<file path="src/rtl/rev_pkg.sv">
`default_nettype none
// ============================================================================
// Module      : rev_pkg
// Description : Shared types for the reversible-gate sequencer: gate opcodes,
//               packed gate descriptor and FSM state encoding.
//               Optional undo support is selected with REV_UNDO_EN.
// Revision    : 1.0 - initial release
// ============================================================================
package rev_pkg;

    // Widest index any configuration needs (LINES up to 64).
    localparam int c_IDX_W = 6;

    typedef enum logic [1:0] {
        OP_NOT  = 2'b00,
        OP_CNOT = 2'b01,
        OP_TOF  = 2'b10,
        OP_FRED = 2'b11
    } gate_op_e;

    typedef struct packed {
        gate_op_e             op;
        logic [c_IDX_W-1:0]   a;
        logic [c_IDX_W-1:0]   b;
        logic [c_IDX_W-1:0]   c;
    } gate_t;

`ifdef REV_UNDO_EN
    typedef enum logic [1:0] {
        IDLE  = 2'd0,
        APPLY = 2'd1,
        DONE  = 2'd2,
        UNDO  = 2'd3
    } state_e;
`else
    typedef enum logic [1:0] {
        IDLE  = 2'd0,
        APPLY = 2'd1,
        DONE  = 2'd2
    } state_e;
`endif

endpackage
`default_nettype wire

</file>
<file path="src/rtl/rev_gate_apply.sv">
`default_nettype none
// ============================================================================
// Module      : rev_gate_apply
// Description : Combinational evaluation of one NOT/CNOT/Toffoli/Fredkin gate
//               on a wire vector, with legality checking.
// Revision    : 1.0 - initial release
// ============================================================================
module rev_gate_apply
    import rev_pkg::*;
#(
    parameter int LINES = 8,
    parameter int IDXW  = $clog2(LINES)
) (
    input  logic [LINES-1:0] s_in,
    input  gate_t            gate,
    input  logic             en,
    output logic [LINES-1:0] s_out,
    output logic             illegal
);

    logic            w_a_oob;
    logic            w_b_oob;
    logic            w_c_oob;
    logic [IDXW-1:0] w_a;
    logic [IDXW-1:0] w_b;
    logic [IDXW-1:0] w_c;

    always_comb begin
        w_a_oob = int'(gate.a) >= LINES;
        w_b_oob = int'(gate.b) >= LINES;
        w_c_oob = int'(gate.c) >= LINES;
        w_a     = gate.a[IDXW-1:0];
        w_b     = gate.b[IDXW-1:0];
        w_c     = gate.c[IDXW-1:0];

        case (gate.op)
            OP_NOT:  illegal = w_c_oob;
            OP_CNOT: illegal = w_a_oob | w_c_oob | (gate.a == gate.c);
            OP_TOF:  illegal = w_a_oob | w_b_oob | w_c_oob |
                               (gate.c == gate.a) | (gate.c == gate.b);
            OP_FRED: illegal = w_a_oob | w_b_oob | w_c_oob |
                               (gate.a == gate.b) | (gate.a == gate.c);
            default: illegal = 1'b1;
        endcase

        s_out = s_in;
        // Out-of-range indices are only ever dereferenced when the gate is legal.
        if (en && !illegal) begin
            case (gate.op)
                OP_NOT:  s_out[w_c] = ~s_in[w_c];
                OP_CNOT: s_out[w_c] = s_in[w_c] ^ s_in[w_a];
                OP_TOF:  s_out[w_c] = s_in[w_c] ^ (s_in[w_a] & s_in[w_b]);
                OP_FRED: begin
                    if (s_in[w_a]) begin
                        s_out[w_b] = s_in[w_c];
                        s_out[w_c] = s_in[w_b];
                    end
                end
                default: s_out = s_in;
            endcase
        end
    end

endmodule
`default_nettype wire

</file>
<file path="src/rtl/rev_gate_sequencer.sv">
`default_nettype none
// ============================================================================
// Module      : rev_gate_sequencer
// Description : Loads a wire vector, applies a streamed gate program one gate
//               per clock, returns the result over a valid/ready handshake.
//               Define REV_UNDO_EN to enable LIFO-based reverse playback.
// Revision    : 1.0 - initial release
// ============================================================================
module rev_gate_sequencer
    import rev_pkg::*;
#(
    parameter int LINES = 8,
    parameter int IDXW  = $clog2(LINES),
    parameter int DEPTH = 16
) (
    input  logic             clk,
    input  logic             rst_n,
    input  logic             in_valid,
    output logic             in_ready,
    input  logic [LINES-1:0] in_data,
    input  logic             gate_valid,
    output logic             gate_ready,
    input  logic [1:0]       gate_op,
    input  logic [IDXW-1:0]  gate_a,
    input  logic [IDXW-1:0]  gate_b,
    input  logic [IDXW-1:0]  gate_c,
    input  logic             gate_last,
    output logic             out_valid,
    input  logic             out_ready,
    output logic [LINES-1:0] out_data,
    output logic             err,
    input  logic             undo_req
);

    state_e           r_state;
    state_e           w_state_nx;
    logic [LINES-1:0] r_s;
    logic [LINES-1:0] w_s_next;
    logic             r_err;
    logic             w_illegal;
    logic             w_en;
    gate_t            w_gate_in;
    gate_t            w_gate;

    assign w_gate_in = '{op: gate_op_e'(gate_op),
                         a:  c_IDX_W'(gate_a),
                         b:  c_IDX_W'(gate_b),
                         c:  c_IDX_W'(gate_c)};

`ifdef REV_UNDO_EN
    localparam int c_SPW = $clog2(DEPTH + 1);
    localparam int c_HW  = (DEPTH > 1) ? $clog2(DEPTH) : 1;

    gate_t            r_hist [DEPTH];
    logic [c_SPW-1:0] r_sp;
    logic             r_ovf;
    logic [c_SPW-1:0] w_sp_dec;

    assign w_sp_dec = r_sp - 1'b1;
    // Every gate is self-inverse, so replaying the stored gate undoes it.
    assign w_gate   = (r_state == UNDO) ? r_hist[c_HW'(w_sp_dec)] : w_gate_in;
    assign w_en     = ((r_state == APPLY) && gate_valid) || (r_state == UNDO);
`else
    assign w_gate   = w_gate_in;
    assign w_en     = (r_state == APPLY) && gate_valid;
`endif

    rev_gate_apply #(
        .LINES (LINES),
        .IDXW  (IDXW)
    ) u_apply (
        .s_in    (r_s),
        .gate    (w_gate),
        .en      (w_en),
        .s_out   (w_s_next),
        .illegal (w_illegal)
    );

    always_ff @(posedge clk) begin
        if (!rst_n) r_state <= IDLE;
        else        r_state <= w_state_nx;
    end

    always_comb begin
        w_state_nx = r_state;
        case (r_state)
            IDLE:    if (in_valid) w_state_nx = APPLY;
            APPLY:   if (gate_valid && gate_last) w_state_nx = DONE;
            DONE: begin
                if (out_ready) w_state_nx = IDLE;
`ifdef REV_UNDO_EN
                else if (undo_req && !r_ovf && (r_sp != '0)) w_state_nx = UNDO;
`endif
            end
`ifdef REV_UNDO_EN
            UNDO:    if (r_sp == c_SPW'(1)) w_state_nx = DONE;
`endif
            default: w_state_nx = IDLE;
        endcase
    end

    always_ff @(posedge clk) begin
        if (!rst_n) begin
            r_s   <= '0;
            r_err <= 1'b0;
`ifdef REV_UNDO_EN
            r_sp  <= '0;
            r_ovf <= 1'b0;
`endif
        end else begin
            case (r_state)
                IDLE: begin
                    if (in_valid) begin
                        r_s   <= in_data;
                        r_err <= 1'b0;
`ifdef REV_UNDO_EN
                        r_sp  <= '0;
                        r_ovf <= 1'b0;
`endif
                    end
                end
                APPLY: begin
                    if (gate_valid) begin
                        r_s <= w_s_next;
                        if (w_illegal) begin
                            r_err <= 1'b1;
                        end
`ifdef REV_UNDO_EN
                        else if (r_sp < c_SPW'(DEPTH)) begin
                            r_hist[c_HW'(r_sp)] <= w_gate_in;
                            r_sp                <= r_sp + 1'b1;
                        end else begin
                            r_ovf <= 1'b1;
                        end
`endif
                    end
                end
`ifdef REV_UNDO_EN
                UNDO: begin
                    r_s  <= w_s_next;
                    r_sp <= w_sp_dec;
                end
`endif
                default: ;
            endcase
        end
    end

    assign in_ready   = (r_state == IDLE);
    assign gate_ready = (r_state == APPLY);
    assign out_valid  = (r_state == DONE);
    assign out_data   = r_s;
    assign err        = r_err;

endmodule
`default_nettype wire

</file>
<file path="config.mk">
export PLATFORM = ihp-sg13g2
export DESIGN_NAME = rev_gate_sequencer
export DESIGN_NICKNAME = d
export VERILOG_FILES = /design/src/rtl/rev_pkg.sv /design/src/rtl/rev_gate_apply.sv /design/src/rtl/rev_gate_sequencer.sv
export SDC_FILE = /design/constraint.sdc
export NUM_CORES = 1
export LEC_CHECK = 0
export BUFFER_PORTS_ARGS = -buffer_cell sg13g2_buf_2
export CAP_MARGIN = 20
export CORE_ASPECT_RATIO = 1.5
export CORE_MARGIN = 35
export CORE_UTILIZATION = 45
export DETAILED_ROUTE_END_ITERATION = 8
export GPL_ROUTABILITY_DRIVEN = 0
export PLACE_DENSITY = 0.7
export SYNTH_ARGS = -nofsm -noshare
export SYNTH_HDL_FRONTEND = slang
export SYNTH_SLANG_ARGS = --single-unit
export TNS_END_PERCENT = 30
</file>
<file path="constraint.sdc">
create_clock -name clk -period 1.1 [get_ports clk]
set_input_delay 0 -clock clk [delete_from_list [all_inputs] [get_ports clk]]
set_output_delay 0 -clock clk [all_outputs]
set_load 0.1 [all_outputs]
</file>
==> reports/qor.csv, run 1 <==
metric;value;unit
outcome;finished with violations;
failing checks;negative setup slack;
YS warnings;1;
diodes inserted;0;
layout cell share with drive strength beyond 1;0.235;
Max stage delay cell, worst path;dfrbpq_2;
post-synthesis cell area;2640;um^2
Rel. slew slack;0.912;
CP arrival;1.35;ns
FF+latch area;557;um^2
# rows;24;
cell-internal power;0.904;mW
clk sinks;11;
DR WL Metal3;2750;um
drc violations;0;
total power;1.38;mW
final hold vios;0;
share of the synthesized area in the top cell type;0.204;
Avg Cell Area, Syn;12.7;um^2
worst hold path startpoint;in_valid;
H-tree Lvls;1;
DRT iter0 DRCs;171;
CTS tree;done;
prevailing post-synth register cell;dfrbpq_1;
placed insts;303;
Routed WL;7470;um
I/O pins;38;
Final WS setup;-0.202;ns
Leakage;153;nW
CP startpoint kind;register;
Slew Viols, Final;0;
sequential element share of the synthesized area;0.204;
Root Driver;buf_4;
count leader, synth;o21ai_1;
final std cells w/o fill;307;
initial antenna violation count;0;
Yosys reg bits;11;
Critical Path RT;1.14;ns
Switching Share;0.344;
Critical Path Source;out_data[0];
final net count;334;
hpwl dp;6420;um
drt wl/cell;24.3;um
Metal4 wire len;500;um
Post-synth top cells;21 x o21ai_1, 20 x nand3_1, 17 x nand2_1;
HP Class;in -> reg;
starting density of the core;0.466;
vias per inst;5.84;
multi-input combinational cell area;1810;um^2
core area;5660;um^2
Critical Path End Type;register;
first-pass GRT wire length;11700;um
pins over their fanout limit;0;
design area;3410;um^2
Gate power share;0.407;
Total GRT Usage;0.0474;
Max-Cap Viols;0;
global route overflow;0;
CTS clk-pin slew, worst paths;0.05;ns
Placement Cell Area;3350;um^2
wl on Metal2;4220;um
Antenna Nets Post-Route;0;
Netlist cell types;32;
R2R Path Start;out_data[0];
final period utilization;1.18;
1st-pass router iterations;4;
PwrDens;404;nW/um^2
die footprint;21700;um^2
area leader, netlist;dfrbpq_1;
Vias;1794;
FILL cells;350;
tap cells;0;
Final Util;0.603;
VDD IR max;5.29;mV
Synth Instances;207;
critical-path cell list;mux2_1, a22oi_1, nand4_1, buf_4, buf_1, a21o_1, o21ai_1, buf_4, nor3_2, o21ai_1;
Psw;0.473;mW
largest net degree at the start of global routing;9;
Tmin final;1.30;ns
pre-CTS setup slack;-0.250;ns
worst clock skew;0.00599;ns
hold_ws;0.0210;ns
highest clock rate;768;MHz
Critical Path Max Stage Delay;0.21;ns
top post-synthesis cells by area;dfrbpq_1 20%, o21ai_1 7.2%, nand3_1 6.9%, buf_8 6.3%, a22oi_1 5.4%;
Die X;132;um
Longest Clk Path Bufs;2;
area delta synth->final;29.5;%
Die H;164;um
crit-path max FO;8;
Setup Viol. Count Final;8;
Setup Crit Path Kind;reg -> reg;
RSZ-0062 raised after global routing;true;
register share of total power;0.441;
Num CTS Buffers;3;
Sum Neg Setup Slack;-1.52;ns
Hold Buf Count CTS;0;
Clk pwr share;0.153;
Worst Tran Pin Value;0.220;ns
Clock Latency Late Sink;0.18;ns
vias in the first global route;1774;
PortBufs;36;
-- worst paths after layout --
kind,slack (ns),to,depth (start not counted)
worst max register to register,-0.20,out_data[6],10
worst max-delay path,-0.20,out_data[6],10
worst min register to register,0.31,err,2
worst min-delay path,0.02,r_state[0],3
-- power groups by stage --
stage	clock network [mW]	logic [mW]	registers, mW
2_1_floorplan	0	0.292	0.700
3_3_place_gp	0	0.550	0.613
3_5_place_dp	0	0.553	0.614
6_report	0.210	0.560	0.607
4_1_cts	0.213	0.560	0.606
5_1_grt	0.229	0.607	0.609
-- state kept, by name, indices dropped and copies added, names as in the netlist --
register / count
err: 1
out_data: 8
r_state: 2
-- critical path, delay by kind of cell (launching register included) --
family                 cells  cell delay [ns]
AOI/OAI and AO/OA          4             0.32
muxes                      1             0.12
DFF                        1             0.21
buffers and inverters      3             0.34
and+or+nand+nor            2             0.17
-- area by class of cell --
type | count | share of cell area
clock buffer | 3 | 0.0128
multi-input combinational | 170 | 0.530
clock inverter | 1 | 0.00159
timing repair buffer | 103 | 0.256
inverter | 8 | 0.0133
tie | 11 | 0.0234
sequential | 11 | 0.163
-- what timing repair did --
action                                  CTS  global route
gates cloned                              0             0
pin swaps                                 8             3
endpoints found under the setup margin    8             8
setup buffers                             1             0
resized for setup                         5             1
-- metal layers --
layer / vias up / global-route usage / part of all wire
Metal1: 939 / - / -
Metal2: 790 / 0.139 / 0.56
Metal3: 65 / 0.0604 / 0.37
Metal4: 0 / 0 / 0.067
Metal5: - / 0 / 0
-- cell usage in the layout, fill, tap and decap left out, types with 2 or more instances in the layout --
cell type,synthesis,layout
a221oi_1,4,4
buf_4,2,5
a21o_1,2,2
and2_2,0,3
xor2_1,3,3
nand4_1,8,8
nand3_1,20,20
mux2_1,7,7
nand2_1,17,17
dfrbpq_2,0,10
tiehi,1,11
nor2_1,15,13
nor2_2,0,2
mux4_1,2,2
or2_1,2,2
nor4_2,3,3
nand2b_1,7,7
and2_1,11,8
nor2b_1,11,11
inv_1,8,8
xnor2_1,6,6
nor4_1,2,2
buf_8,7,2
nor3_1,6,6
buf_1,5,55
buf_2,3,44
o21ai_1,21,21
a22oi_1,13,13
a21oi_1,5,4
-- logic make-up after synthesis --
kind of cell	after synthesis	synth area share
other	1	0.00275
and+or+nand+nor	107	0.377
AOI/OAI and AO/OA	45	0.175
DFF	11	0.204
xor gates and xnor gates	9	0.0496
muxes	9	0.0771
buffers and inverters	25	0.114
No activity file was read; power rests on OpenSTA's default activity.
==> run 2: changes to the inputs <==
Settings changed: PLACE_DENSITY 0.7 to 0.67.
Clock period 1.1 ns to 1.2 ns, I/O delays scaled along.
==> run 2 against run 1 <==
  * The run still ends with negative setup slack unresolved
  * Register-to-register slack improved by 0.06 ns
  * First-iteration DRC count fell by 4.1%
  * Non-clock buffer count fell by 11
  * Final area fell by 0.90%
  * Total power fell by 7.8%
  * Global-route usage barely moved
  * Critical path type unchanged
==> reports/qor.csv, run 2 (synthesis gave the netlist of run 1 again) <==
metric;value;unit
Critical Path End Type;register;
RSZ-0062 raised after global routing;true;
drt wl/cell;25.6;um
R2R depth;7;
Hold Path Sink;out_data[2];
Antenna Nets Post-Route;0;
area delta synth->final;28.3;%
H-tree Lvls;1;
DRT iter0 DRCs;164;
Num CTS Buffers;3;
highest clock rate;745;MHz
HP Class;in -> reg;
Die X;132;um
most frequent cells in the layout;43 x buf_2, 43 x buf_1, 21 x o21ai_1;
GRT busiest layer;Metal2;
cell-internal power;0.835;mW
Psw;0.435;mW
Clk pwr share;0.147;
# rows;24;
DR WL Metal3;2620;um
Total GRT Usage;0.0477;
register share of total power;0.437;
Routed WL;7570;um
final std cells w/o fill;296;
Global Route Metal4 Usage;0;
design area;3380;um^2
failing checks;negative setup slack;
FILL cells;350;
final net count;323;
1st-pass router iterations;4;
CTS tree;done;
R2R Path Start;out_data[4];
Longest Clk Path Bufs;2;
Metal4 wire len;530;um
PwrDens;375;nW/um^2
core area;5660;um^2
clk sinks;11;
r2r setup slk;-0.14;ns
Metal3 GRT Util;0.0584;
pins over their fanout limit;0;
hpwl dp;6430;um
initial antenna violation count;0;
die footprint;21700;um^2
Max-Cap Viols;0;
max FFs per register;8;
I/O pins;38;
Slew Viols, Final;0;
Worst Tran Pin Value;0.292;ns
drc violations;0;
final period utilization;1.12;
Tmin final;1.34;ns
Vias;1794;
largest net degree at the start of global routing;9;
Clock Latency Late Sink;0.18;ns
global route overflow;0;
tap cells;0;
Gate power share;0.416;
final hold vios;0;
Switching Share;0.343;
Root Driver;buf_4;
Min-Delay Path Depth;3;
Critical Path RT;1.24;ns
Leakage;156;nW
first-pass GRT wire length;11700;um
Setup Crit Path Kind;reg -> reg;
Crit Reg-Reg Endpoint;out_data[0];
multi-input combinational cell area;1830;um^2
diodes inserted;0;
CTS clk-pin slew, worst paths;0.05;ns
crit-path max FO;8;
starting density of the core;0.466;
VDD IR max;3.11;mV
FF+latch area;557;um^2
CP arrival;1.39;ns
layout cell share with drive strength beyond 1;0.257;
CP startpoint kind;register;
wl on Metal2;4420;um
vias in the first global route;1708;
Metal2 global-route usage;0.142;
worst clock skew;0.00553;ns
Placement Cell Area;3240;um^2
PortBufs;36;
worst hold path startpoint;in_data[2];
Final WS setup;-0.143;ns
Setup Viol. Count Final;8;
outcome;finished with violations;
placed insts;283;
Final Util;0.597;
total power;1.27;mW
vias per inst;6.06;
Rel. slew slack;0.884;
Critical Path Source;out_data[4];
Die H;164;um
run 2: cell types whose count changed in the layout (fill, tap and decap cells not counted), sizes merged:
cell | before | now
buf | 106 | 95
run 2: power by group through the flow:
stage / clock network [mW] / registers, mW / logic [mW]
floorplan: 0 / 0.642 / 0.267
global placement: 0 / 0.562 / 0.498
detailed placement: 0 / 0.564 / 0.502
CTS: 0.194 / 0.555 / 0.526
global route: 0.205 / 0.557 / 0.569
finish: 0.187 / 0.555 / 0.528
run 2: worst max path at each step:
stage                        to  slack, ns  cells past startpoint
global route        out_data[6]      -0.26                      7
detailed placement  out_data[0]      -0.18                      7
CTS                 out_data[0]      -0.12                      7
finish              out_data[0]      -0.14                      7
floorplan           out_data[0]      -0.34                      9
global placement    out_data[0]      -0.15                      7
run 2: timing repair:
item | in CTS | in global routing
hold buffers | 0 | 0
resized for setup | 7 | 0
endpoints found under the hold margin | 0 | 0
setup buffers | 9 | 0
pin swaps | 14 | 2
setup endpoints to repair | 8 | 8
run 2: per-stage QoR:
| step | hold WS (ns) | worst slack, ns | setup TNS [ns] |
|---|---|---|---|
| global placement | 0.198 | -0.149 | -0.963 |
| finish | 0.0258 | -0.143 | -0.962 |
| global route | 0.0231 | -0.262 | -1.81 |
| detailed placement | 0.203 | -0.183 | -1.31 |
| floorplan | 0.113 | -0.343 | -2.66 |
| CTS | 0.0191 | -0.124 | -0.840 |
run 2: critical path: stages (launching register included):
cell and delay, ns:
dfrbpq_2 0.21, mux2_1 0.11, a22oi_1 0.10, and2_2 0.12
a221oi_1 0.21, and2_2 0.23, nand3_1 0.10, o21ai_1 0.12
run 2: routing by layer:
| metal | vias up | share of wire |
|---|---|---|
| Metal1 | 918 | - |
| Metal2 | 789 | 0.58 |
| Metal3 | 87 | 0.35 |
| Metal4 | 0 | 0.070 |
| Metal5 | - | 0 |
run 2: final cells by class:
type	instances	share of cell area
tie cells	11	0.0236
inverters	8	0.0134
repair buffers	92	0.244
multi-input cells	170	0.540
clock inverters	1	0.00161
flip-flops and latches	11	0.165
clock buffers	3	0.0129
==> run 3: changes to the inputs <==
Settings changed: CELL_PAD_IN_SITES_DETAIL_PLACEMENT set to 0, CELL_PAD_IN_SITES_GLOBAL_PLACEMENT set to 1, CORE_UTILIZATION 45 to 42, PLACE_DENSITY 0.67 to not set, PLACE_DENSITY_LB_ADDON set to 0.1.
==> run 3 against run 2 <==
  * The run still ends with negative setup slack unresolved
  * Non-clock buffer count shrank 3
  * Flip-flop and latch count unchanged
  * Sequential share of layout area shrank 0.11 points
  * Wire length increased by 3.7%
  * Largest power group unchanged
==> reports/qor.csv, run 3 (synthesis gave the netlist of run 1 again) <==
metric;value;unit
1st-pass router iterations;4;
Die H;167;um
tap cells;0;
Routed WL;7850;um
Hold Buf Count CTS;0;
Die X;135;um
Critical Path End Type;register;
Total GRT Usage;0.0467;
I/O pins;38;
Psw;0.441;mW
Longest Clk Path Bufs;2;
pre-CTS setup slack;-0.186;ns
Sum Neg Setup Slack;-0.859;ns
drc violations;0;
Num CTS Buffers;3;
Worst Tran Pin Value;0.224;ns
Leakage;166;nW
final period utilization;1.11;
diodes inserted;0;
outcome;finished with violations;
area delta synth->final;29.1;%
PwrDens;376;nW/um^2
# rows;24;
RSZ-0062 raised after global routing;true;
layout cell share with drive strength beyond 1;0.259;
final hold vios;0;
starting density of the core;0.452;
Setup Viol. Count Final;8;
DR WL Metal3;3320;um
Min-Delay Path Depth;3;
vias per inst;6.14;
first-pass GRT wire length;12000;um
Critical Path RT;1.26;ns
CP most frequent cell;buf_8;
register share of total power;0.434;
critical-path cell list;buf_8, mux4_1, a21oi_2, buf_1, nand3_1, nand4_1, buf_8, nor4_2, o21ai_1;
Root Driver;buf_4;
R2R depth;9;
Metal4 wire len;467;um
PortBufs;36;
worst path bufs/invs;3;
largest net degree at the start of global routing;9;
Gate power share;0.416;
Tmin final;1.33;ns
Rel. slew slack;0.910;
pins over their fanout limit;0;
clk sinks;11;
Worst path depth;9;
failing checks;negative setup slack;
DRT iter0 DRCs;141;
FILL cells;360;
Slew Viols, Final;0;
core area;5840;um^2
Clock Latency Late Sink;0.17;ns
die footprint;22500;um^2
CP delay by family, top;simple AND/OR/NAND/NOR gates;
HP Class;in -> reg;
initial antenna violation count;0;
multi-input combinational cell area;1820;um^2
CTS tree;done;
highest clock rate;753;MHz
vias in the first global route;1812;
cell-internal power;0.839;mW
Setup Crit Path Kind;reg -> reg;
CP arrival;1.39;ns
drt wl/cell;26.8;um
Clk pwr share;0.149;
CTS clk-pin slew, worst paths;0.05;ns
Final Util;0.583;
hpwl dp;6440;um
VDD IR max;3.52;mV
Vias;1798;
Max stage delay cell, worst path;dfrbpq_2;
crit-path max FO;8;
H-tree Lvls;1;
max FFs per register;8;
most frequent cells in the layout;39 x buf_2, 39 x buf_1, 21 x o21ai_1;
final net count;320;
Critical Path Max Stage Delay;0.23;ns
global route overflow;0;
FF+latch area;557;um^2
worst clock skew;0.000482;ns
Antenna Nets Post-Route;0;
CP startpoint kind;register;
Switching Share;0.345;
hold_ws;0.0110;ns
Final WS setup;-0.128;ns
Max-Cap Viols;0;
wl on Metal2;4060;um
total power;1.28;mW
==> run 3: cell count changes in the layout (fill, tap and decap cells not counted) <==
| cell | previous run | this run |
|---|---|---|
| nor2b_1 | 10 | 11 |
| buf_8 | 4 | 6 |
| nor2b_2 | 1 | 0 |
| buf_1 | 43 | 39 |
| buf_2 | 43 | 39 |
| buf_4 | 5 | 8 |
==> run 3: final cells by class <==
class | instances | share of cell area
Timing Repair Buffer | 89 | 0.250
Clock inverter | 1 | 0.00160
Inverter | 8 | 0.0133
Clock buffer | 3 | 0.0128
Tie cell | 11 | 0.0235
Multi-Input combinational cell | 170 | 0.535
Sequential cell | 11 | 0.164
==> run 3: power by group through the flow <==
stage,logic (mW),registers (mW),clock network [mW]
after floorplan,0.267,0.642,0
after global placement,0.502,0.561,0
after detailed placement,0.508,0.563,0
after CTS,0.525,0.556,0.200
after global routing,0.570,0.558,0.214
final,0.533,0.556,0.191
==> run 3: final timing paths <==
check / slack (ns) / start / to
worst min-delay path: 0.01 / in_valid / r_state[0]
worst max register to register: -0.13 / out_data[1] / out_data[7]
worst min register to register: 0.30 / r_state[1] / r_state[0]
worst max-delay path: -0.13 / out_data[1] / out_data[7]
==> run 3: repair_timing <==
item	in CTS	in global routing
setup endpoints to repair	8	8
setup buffers	5	0
gates resized for setup	6	5
pin swaps	9	11
==> run 3: routing by layer <==
| metal | GRT usage | part of all wire | vias up |
|---|---|---|---|
| Metal4 | 0 | 0.060 | 0 |
| Metal5 | 0 | 0 | - |
| Metal1 | - | - | 913 |
| Metal3 | 0.0726 | 0.42 | 86 |
| Metal2 | 0.118 | 0.52 | 799 |
==> run 3: through the flow <==
stage / instances / area [um^2]
4_1_cts: 293 / 3390
5_1_grt: 293 / 3400
3_3_place_gp: 284 / 3270
2_1_floorplan: 217 / 2740
6_report: 293 / 3400
3_5_place_dp: 284 / 3270
==> run 3: worst register-to-register path, stage by stage (launching register included) <==
cell	delay, ns
dfrbpq_2	0.23
buf_8	0.09
mux4_1	0.16
a21oi_2	0.07
buf_1	0.09
nand3_1	0.04
nand4_1	0.18
buf_8	0.14
nor4_2	0.13
o21ai_1	0.08
